<file path="config.mk">
export PLATFORM = ihp-sg13g2
export DESIGN_NAME = nibble_pair_reader_flat
export DESIGN_NICKNAME = d
export VERILOG_FILES = /design/src/rtl/nibble_pair_reader_if.sv /design/src/rtl/nibble_pair_reader.sv /design/src/flat_wrapper.sv
export SDC_FILE = /design/constraint.sdc
export NUM_CORES = 1
export LEC_CHECK = 0
export ABC_AREA = 1
export BUFFER_PORTS_ARGS = -buffer_cell sg13g2_buf_2
export CAP_MARGIN = 20
export CORE_ASPECT_RATIO = 0.8
export CORE_MARGIN = 30
export CORE_UTILIZATION = 35
export DETAILED_ROUTE_END_ITERATION = 10
export PLACE_DENSITY = 0.53
export SYNTH_ARGS = -nofsm -noshare
export SYNTH_HDL_FRONTEND = slang
export SYNTH_SLANG_ARGS = --single-unit
</file>
<file path="constraint.sdc">
create_clock -name i_clk -period 1.4 [get_ports i_clk]
set_clock_uncertainty 0.15 [all_clocks]
set_input_delay 0.07 -clock i_clk [delete_from_list [all_inputs] [get_ports i_clk]]
set_output_delay 0.07 -clock i_clk [all_outputs]
set_load 0.01 [all_outputs]
</file>
<file path="src/rtl/nibble_pair_reader_if.sv">
// Handshake bundle between the two nibble producers, the reader and the byte consumer.
// The slave modport is the reader side; the master modport is the producer/consumer side.
interface nibble_pair_reader_if #(
  parameter int NIBBLE_W = 4,
  parameter int DEPTH    = 4
);
  localparam int LW = $clog2(DEPTH + 1);

  logic                  i_lo_valid;
  logic [NIBBLE_W-1:0]   i_lo_data;
  logic                  o_lo_ready;
  logic                  i_hi_valid;
  logic [NIBBLE_W-1:0]   i_hi_data;
  logic                  o_hi_ready;
  logic                  o_valid;
  logic [2*NIBBLE_W-1:0] o_data;
  logic                  i_ready;
  logic [LW-1:0]         o_level;

  modport slave (
    input  i_lo_valid, i_lo_data, i_hi_valid, i_hi_data, i_ready,
    output o_lo_ready, o_hi_ready, o_valid, o_data, o_level
  );

  modport master (
    output i_lo_valid, i_lo_data, i_hi_valid, i_hi_data, i_ready,
    input  o_lo_ready, o_hi_ready, o_valid, o_data, o_level
  );
endinterface

</file>
<file path="src/rtl/nibble_pair_reader.sv">
// Captures independent low/high nibble halves, merges each completed pair into {hi, lo}
// and queues merged bytes in a show-ahead FIFO drained over valid/ready.
module nibble_pair_reader #(
  parameter int NIBBLE_W = 4,
  parameter int DEPTH    = 4
) (
  input  logic                 i_clk,
  input  logic                 i_rst,
  nibble_pair_reader_if.slave  bus
);
  localparam int W  = 2 * NIBBLE_W;
  localparam int AW = (DEPTH > 1) ? $clog2(DEPTH) : 1;
  localparam int LW = $clog2(DEPTH + 1);

  logic [NIBBLE_W-1:0] lo_q, lo_d;
  logic [NIBBLE_W-1:0] hi_q, hi_d;
  logic                lo_full_q, lo_full_d;
  logic                hi_full_q, hi_full_d;
  logic [AW-1:0]       rd_ptr_q, rd_ptr_d;
  logic [AW-1:0]       wr_ptr_q, wr_ptr_d;
  logic [LW-1:0]       level_q, level_d;
  logic [W-1:0]        mem_q [DEPTH];

  logic merge, lo_ready, hi_ready, lo_acc, hi_acc, pop, valid;

  // Merge looks at the registered level only, so a pop on a full FIFO frees space next cycle.
  assign merge    = lo_full_q & hi_full_q & (level_q < LW'(DEPTH));
  assign lo_ready = ~lo_full_q | merge;
  assign hi_ready = ~hi_full_q | merge;
  assign lo_acc   = bus.i_lo_valid & lo_ready;
  assign hi_acc   = bus.i_hi_valid & hi_ready;
  assign valid    = (level_q != '0);
  assign pop      = valid & bus.i_ready;

  always_comb begin
    lo_d      = lo_q;
    hi_d      = hi_q;
    lo_full_d = lo_full_q;
    hi_full_d = hi_full_q;
    rd_ptr_d  = rd_ptr_q;
    wr_ptr_d  = wr_ptr_q;
    level_d   = level_q;

    if (merge) begin
      lo_full_d = 1'b0;
      hi_full_d = 1'b0;
      wr_ptr_d  = wr_ptr_q + AW'(1);
    end
    // A half accepted in the merge cycle reloads the register and keeps the flag set.
    if (lo_acc) begin
      lo_d      = bus.i_lo_data;
      lo_full_d = 1'b1;
    end
    if (hi_acc) begin
      hi_d      = bus.i_hi_data;
      hi_full_d = 1'b1;
    end
    if (pop) begin
      rd_ptr_d = rd_ptr_q + AW'(1);
    end
    level_d = level_q + LW'(merge) - LW'(pop);
  end

  always_ff @(posedge i_clk) begin
    if (i_rst) begin
      lo_q      <= '0;
      hi_q      <= '0;
      lo_full_q <= 1'b0;
      hi_full_q <= 1'b0;
      rd_ptr_q  <= '0;
      wr_ptr_q  <= '0;
      level_q   <= '0;
    end else begin
      lo_q      <= lo_d;
      hi_q      <= hi_d;
      lo_full_q <= lo_full_d;
      hi_full_q <= hi_full_d;
      rd_ptr_q  <= rd_ptr_d;
      wr_ptr_q  <= wr_ptr_d;
      level_q   <= level_d;
    end
  end

  // Storage is cleared on reset so the head reads zero while empty.
  for (genvar gi = 0; gi < DEPTH; gi++) begin : g_mem
    always_ff @(posedge i_clk) begin
      if (i_rst) begin
        mem_q[gi] <= '0;
      end else if (merge && (wr_ptr_q == AW'(gi))) begin
        mem_q[gi] <= {hi_q, lo_q};
      end
    end
  end

  assign bus.o_lo_ready = lo_ready;
  assign bus.o_hi_ready = hi_ready;
  assign bus.o_valid    = valid;
  assign bus.o_data     = mem_q[rd_ptr_q];
  assign bus.o_level    = level_q;
endmodule

</file>
<file path="src/flat_wrapper.sv">
// flat-port wrapper written by rule: the top's interface ports become plain ports
module nibble_pair_reader_flat 
#(
  parameter int NIBBLE_W = 4,
  parameter int DEPTH    = 4
)
  (i_clk, i_rst, bus_i_lo_valid, bus_i_lo_data, bus_i_hi_valid, bus_i_hi_data, bus_i_ready, bus_o_lo_ready, bus_o_hi_ready, bus_o_valid, bus_o_data, bus_o_level);
  nibble_pair_reader_if #(.NIBBLE_W(NIBBLE_W), .DEPTH(DEPTH)) bus_i ();
  input  logic i_clk;
  input  logic i_rst;
  input wire logic [$bits(bus_i.i_lo_valid)-1:0] bus_i_lo_valid;
  input wire logic [$bits(bus_i.i_lo_data)-1:0] bus_i_lo_data;
  input wire logic [$bits(bus_i.i_hi_valid)-1:0] bus_i_hi_valid;
  input wire logic [$bits(bus_i.i_hi_data)-1:0] bus_i_hi_data;
  input wire logic [$bits(bus_i.i_ready)-1:0] bus_i_ready;
  output wire logic [$bits(bus_i.o_lo_ready)-1:0] bus_o_lo_ready;
  output wire logic [$bits(bus_i.o_hi_ready)-1:0] bus_o_hi_ready;
  output wire logic [$bits(bus_i.o_valid)-1:0] bus_o_valid;
  output wire logic [$bits(bus_i.o_data)-1:0] bus_o_data;
  output wire logic [$bits(bus_i.o_level)-1:0] bus_o_level;
  assign bus_i.i_lo_valid = bus_i_lo_valid;
  assign bus_i.i_lo_data = bus_i_lo_data;
  assign bus_i.i_hi_valid = bus_i_hi_valid;
  assign bus_i.i_hi_data = bus_i_hi_data;
  assign bus_i.i_ready = bus_i_ready;
  assign bus_o_lo_ready = bus_i.o_lo_ready;
  assign bus_o_hi_ready = bus_i.o_hi_ready;
  assign bus_o_valid = bus_i.o_valid;
  assign bus_o_data = bus_i.o_data;
  assign bus_o_level = bus_i.o_level;
  nibble_pair_reader #(.NIBBLE_W(NIBBLE_W), .DEPTH(DEPTH)) u_core (.i_clk(i_clk), .i_rst(i_rst), .bus(bus_i));
endmodule
</file>
==> results.cfg, run 1 <==
[die]
tapcell.inserted = 0
overall_die_height_um = 158.2
num_io_pins = 27
initial_core_util = 0.3647
fp.coreArea_mm2 = 0.01157
die_w_um = 182.7
placement_rows = 25
die_area_mm2 = 0.02891

[placement]
placedInstanceArea_mm2 = 0.004870
buffer_ports.inserted = 26
dp.final_hpwl_um = 6297
place_congestion = 0.4991

[critical_path]
data_arrival_critical_path_ns = 1.20
critPathMaxStageDelay_ns = 0.21
crit_path_top_delay_cell = sg13g2_nand3_1
critical_path.startpoint_type = register
crit_type = reg -> reg
crit_chain = nand3_1 > nor2_2 > buf_1 > nand2_2 > o21ai_1
worstPathRequired_ns = 1.34
crit_path_end_kind = register
worst-path-max-fanout = 8

[yosys]
synth.yosys.seq_area_share = 0.5923
cell_count_after_synthesis = 256
post_synth_num_cell_types = 19
syn-cell-area_mm2 = 0.004218
postSynthRegisterBits = 51
post_synth.cell_area_avg_um2 = 16.48
yosys_warnings = 1

[global_route]
grt_start_max_net_pins = 9
number_of_global_route_vias_before_repair = 2068
track_usage = 0.04212
number_of_antenna_violations_at_the_first_check_in_global_routing = 0
first_pass_grt_wire_length_um = 13230
grt-ovfl-total = 0

[detailed_routing]
wl_um = 8488
drc = 0
drt-initial-drc-count = 86
routed-via-count = 1848
post_drt_wl_per_cell_um = 23.32
route.detailed.vias_per_inst = 5.077
drt_first_pass_iters = 4
antenna_left = 0

[sta]
max_freq_mhz = 792.8
timing.slew.headroom = 0.9007
number_of_max_fanout_violations_in_the_final_report = 0
setup_repair_after_global_routing_missed_its_margin = false
timing.final.crit_share = 0.9010
report.final.hold_viol_count = 0
fin_crit_ns = 1.261
tightest_slew_ns = 0.2491
tns_ns = 0
drv_slew = 0
number_of_setup_violations_in_the_final_report = 0

[clocking]
worstSkewPairLatency_ns = 0.24
htree_levels = 3
tritoncts_clock_tree = built
cts.path.max_buffers = 2
cts.hold.buffers_added = 11
cts_setup_buffers = 0
cts-buffers-inserted = 9
clk_sinks = 51
path_clk_slew_ns = 0.05
post_cts.resized_instances = 0
cts.root.buffer_cell = sg13g2_buf_4

[final_layout]
antenna_cells = 0
syn_to_final_growth_pct = 23.44
final_net_count = 374
post_route_cells_drive_above_1_share = 0.1511
fillCellCount = 713
layout_commonest_cell = sg13g2_nand2_1
final_cell_mix = sg13g2_nand2_1 (59), sg13g2_dfrbpq_1 (51), sg13g2_tiehi (51)
fin_area_mm2 = 0.005207

[worst_hold_path]
worst_hold_path_type = in -> reg

[outcome]
run_status = finished clean

[run]
maxCapViolCount = 0

[power]
leakagePower_nw = 415.3
p_per_area_mw_per_mm2 = 525.5
vdd.ir_drop.worst_mv = 6.976
## metal layers
layer	routed length [um]	GRT usage	up-vias
Metal2	4388	0.09528	776
Metal5	0	0	-
Metal1	-	-	1062
Metal3	4076	0.07543	10
Metal4	23	0	0
## power breakdown
part | internal, mW | switching, mW
clock | 0.248 | 0.329
sequential | 2.00 | 0.0137
combinational | 0.0515 | 0.0928
total | 2.30 | 0.435
## final timing paths
path / from / end / slack [ns] / cells after the start
max reg2reg: u_core.lo_full_q / u_core.mem_q[2][6] / 0.14 / 5
max: u_core.lo_full_q / u_core.mem_q[2][6] / 0.14 / 5
min: bus_i_ready / register / 0.03 / 5
min reg2reg: u_core.lo_q[3] / u_core.mem_q[1][3] / 0.14 / 2
## cell usage after synthesis, drive strengths merged
cell	count	area, um^2
nand2	71	558.8
dfrbpq	51	2498
o21ai	36	326.6
a21oi	32	306.6
inv	22	134.3
nand3	10	90.72
nor2	9	68.95
a22oi	8	86.79
buf	7	58.06
nor3	5	45.36
nor2b	3	27.22
and2	1	9.072
tiehi	1	7.258
## area by class of cell
cell class                      count  area [um^2]  share of cell area
Sequential cell                    51         2498              0.4798
Timing Repair Buffer               51        526.2              0.1010
Clock inverter                      5        27.22            0.005226
Multi-Input combinational cell    175         1520              0.2920
Tie cell                           51        370.1             0.07108
Clock buffer                        9        130.6             0.02509
Inverter                           22        134.3             0.02578
## flip-flops by register name, indices dropped and copies added (netlist names), named ones only
register	cells
u_core.hi_full_q	1
u_core.lo_full_q	1
u_core.bus.o_level	3
u_core.rd_ptr_q	2
u_core.mem_q	32
u_core.lo_q	4
u_core.wr_ptr_q	2
u_core.hi_q	4
## logic make-up (layout without fill, tap and decap cells)
| kind of cell | count (synthesis) | count (layout) | synth area share |
|---|---|---|---|
| buf+inv | 29 | 87 | 0.04559 |
| simple gates | 99 | 99 | 0.1897 |
| compound gates | 76 | 76 | 0.1707 |
| flops | 51 | 51 | 0.5923 |
| other cells | 1 | 51 | 0.001721 |
## worst max-delay path, delay by kind of cell (launching register included)
kind            cells  cell delay, ns
compound gates      1            0.15
buf+inv             1            0.13
flops               1            0.20
simple gates        3            0.49
## stage by stage
stage	util	power (mW)	instances	hold WS, ns	setup WS [ns]
after floorplan	-	2.115	306	0.06090	0.2536
after CTS	0.4502	2.759	364	0.02242	0.1169
after detailed placement	0.4210	2.171	339	0.09754	0.1678
after global placement	0.4210	2.170	339	0.09929	0.1598
final	0.4502	2.737	364	0.03156	0.1386
after global routing	0.4502	2.825	364	0.04551	0.0009602
Note: power is estimated with default switching activity, not from simulation.
==> run 2, diff against run 1 <==
--- a/config.mk
+++ b/config.mk
@@ -5,7 +5,6 @@
 export SDC_FILE = /design/constraint.sdc
 export NUM_CORES = 1
 export LEC_CHECK = 0
-export ABC_AREA = 1
 export BUFFER_PORTS_ARGS = -buffer_cell sg13g2_buf_2
 export CAP_MARGIN = 20
 export CORE_ASPECT_RATIO = 0.8
==> run 2 against run 1 <==
Die area up 2.4%. Non-clock buffer count up 6. Sequential power about the same. Final area up 2.9%. Critical path depth unchanged. Clock power about the same. Sequential share of layout area down 1.4 points. Worst hold slack better by 0.11 ns. Via count down 4.8%. Cell count down 3.8%. Combinational power up 3%. Fmax down 0.39%.
==> results.cfg, run 2 <==
[final_layout]
largest_registers = u_core.mem_q: 32 flops, u_core.hi_q: 4 flops, u_core.lo_q: 4 flops
syn_to_final_growth_pct = 22.47
final_net_count = 360
largest_register = u_core.mem_q
largest_reg_flops = 32
final_cell_mix = sg13g2_nand2_1 (70), sg13g2_dfrbpq_1 (51), sg13g2_tiehi (51)
layout_commonest_cell = sg13g2_nand2_1
post_route_cells_drive_above_1_share = 0.1257
antenna_cells = 0
fillCellCount = 755

[critical_path]
data_arrival_critical_path_ns = 1.22
critPathBufInv = 1
crit_path_end_kind = register
depth_of_the_critical_timing_path_with_buffers_and_inverters_included = 5
critical_path.startpoint_type = register
crit_chain = nand2b_2 > nor4_2 > buf_1 > nand2_1 > o21ai_1
worstPathRequired_ns = 1.35
worst_path_dominant_cell_family = simple AND/OR/NAND/NOR gates
critPathMaxStageDelay_ns = 0.25
worst_r2r_path_depth = 5
crit_path_top_delay_cell = sg13g2_dfrbpq_1
worst-path-max-fanout = 8
regToRegStartpoint = u_core.bus.o_level[2]
crit_path_start = u_core.bus.o_level[2]
crit_type = reg -> reg

[clocking]
post_cts.resized_instances = 0
path_clk_slew_ns = 0.05
cts.path.max_buffers = 2
clk_sinks = 51
cts.root.buffer_cell = sg13g2_buf_4
tritoncts_clock_tree = built
htree_levels = 3
worstSkewPairLatency_ns = 0.23
cts-buffers-inserted = 9

[placement]
place_congestion = 0.4835
buffer_ports.inserted = 26
place_worst_setup_slack_ns = 0.1419
dp.final_hpwl_um = 5805

[global_route]
grt.busiest_layer = Metal2
first_pass_grt_wire_length_um = 12230
number_of_global_route_vias_before_repair = 1938
groute.layer.metal4.usage = 0
grt_start_max_net_pins = 9
grt_util_metal3 = 0.06125
track_usage = 0.03683
gr-usage-metal2 = 0.08861
grt-ovfl-total = 0
number_of_antenna_violations_at_the_first_check_in_global_routing = 0

[worst_hold_path]
worst_hold_path_type = reg -> reg
timing.hold.worst.start = u_core.mem_q[2][3]
hold_crit_depth = 2

[sta]
report.final.hold_viol_count = 0
whs_ns = 0.1462
max_freq_mhz = 789.7
number_of_setup_violations_in_the_final_report = 0
timing.slew.headroom = 0.8878
setup_repair_after_global_routing_missed_its_margin = false
tns_ns = 0
tightest_slew_ns = 0.2814
timing.final.crit_share = 0.9045
number_of_max_fanout_violations_in_the_final_report = 0
final_critical_path_setup_slack_ns = 0.1337
fin_crit_ns = 1.266
drv_slew = 0

[yosys]
synth.yosys.seq_area_share = 0.5709
yosys_warnings = 1
synth_commonest_cells = sg13g2_nand2_1 (70), sg13g2_dfrbpq_1 (51), sg13g2_o21ai_1 (34)
combinational_family_with_the_most_area_after_synthesis = simple AND/OR/NAND/NOR gates
post_synth.cell_area_avg_um2 = 18.23
muxShareOfSynthArea = 0.06965
syn-cell-area_mm2 = 0.004376
synth_xor_area_frac = 0.01327
postSynth.topFlopCell = sg13g2_dfrbpq_1
postSynthRegisterBits = 51
synth_area_leaders = sg13g2_dfrbpq_1 (57%), sg13g2_nand2_1 (12%), sg13g2_o21ai_1 (7.0%)
synth_compound_area_frac = 0.1099
share_of_synthesized_cell_area_in_and_or_nand_and_nor_gates = 0.1891
post_synth_num_cell_types = 23
cell_count_after_synthesis = 240
synth_top_area_share = 0.5709
yosys.area.top_type = sg13g2_dfrbpq_1
synth.most_common_cell = sg13g2_nand2_1

[run]
maxCapViolCount = 0

[outcome]
run_status = finished clean

[power]
leakagePower_nw = 445.9
vdd.ir_drop.worst_mv = 7.902
post-layout-total-power_mw = 2.733
p_per_area_mw_per_mm2 = 509.9

[die]
die_area_mm2 = 0.02961
fp.coreArea_mm2 = 0.01222
tapcell.inserted = 0
num_io_pins = 27
overall_die_height_um = 160.0
placement_rows = 26
die_w_um = 185.0
initial_core_util = 0.3582

[detailed_routing]
route.detailed.vias_per_inst = 5.026
drt_first_pass_iters = 4
post_drt_wl_per_cell_um = 21.97
routed-via-count = 1759
wl_um = 7691
antenna_left = 0
drt-initial-drc-count = 69
drc = 0
-- run 2: cell count changes in the layout (fill, tap and decap cells not counted), sizes merged, moves of 5 or more --
cell / change
a21oi: -16
mux4: +8
inv: -9
buf: +5
nand3: -9
a22oi: -8
nand2b: +13
-- run 2: worst paths after layout --
path,endpoint,slack (ns)
max,u_core.mem_q[2][4],0.13
min,u_core.mem_q[2][3],0.15
max reg2reg,u_core.mem_q[2][4],0.13
min reg2reg,u_core.mem_q[2][3],0.15
-- run 2: worst reg2reg max path: cells and delay by family (launching register included) --
family	cells	stage delay, ns
and+or+nand+nor	3	0.49
DFF	1	0.25
buffers and inverters	1	0.20
AOI/OAI and AO/OA	1	0.05
-- run 2: report_power, final --
group / switching [mW] / total (mW) / internal, mW
clock: 0.325 / 0.574 / 0.248
combinational: 0.0752 / 0.148 / 0.0730
sequential: 0.0185 / 2.01 / 1.99
total: 0.419 / 2.73 / 2.31
-- run 2: repair_timing --
action	4_1_cts	5_1_grt
hold buffers	12	0
hold endpoints to repair	16	0
setup buffers	0	0
-- run 2: metrics by stage --
step / instance area (um^2) / utilization / std cells
after floorplan: 4739 / - / 290
after global placement: 5006 / 0.4097 / 324
after detailed placement: 5006 / 0.4097 / 324
after CTS: 5360 / 0.4387 / 350
after global routing: 5360 / 0.4387 / 350
final: 5360 / 0.4387 / 350
-- run 2: layer usage --
layer / routed length (um) / up-vias
Metal1: - / 1018
Metal2: 4303 / 734
Metal3: 3317 / 7
Metal4: 70 / 0
Metal5: 0 / -
-- run 2: cell type report --
| type | instances | area, um^2 | area share |
|---|---|---|---|
| clock inverter | 5 | 27.22 | 0.005078 |
| inverter | 13 | 70.76 | 0.01320 |
| timing repair buffer | 57 | 591.5 | 0.1104 |
| clock buffer | 9 | 130.6 | 0.02437 |
| multi-input combinational | 164 | 1671 | 0.3118 |
| tie | 51 | 370.1 | 0.06906 |
| sequential | 51 | 2498 | 0.4661 |
-- run 2: cell families after synthesis --
family,after synthesis
compound gates,52
simple gates,100
flops,51
buf+inv,24
xor+xnor,4
mux,8
other cells,1
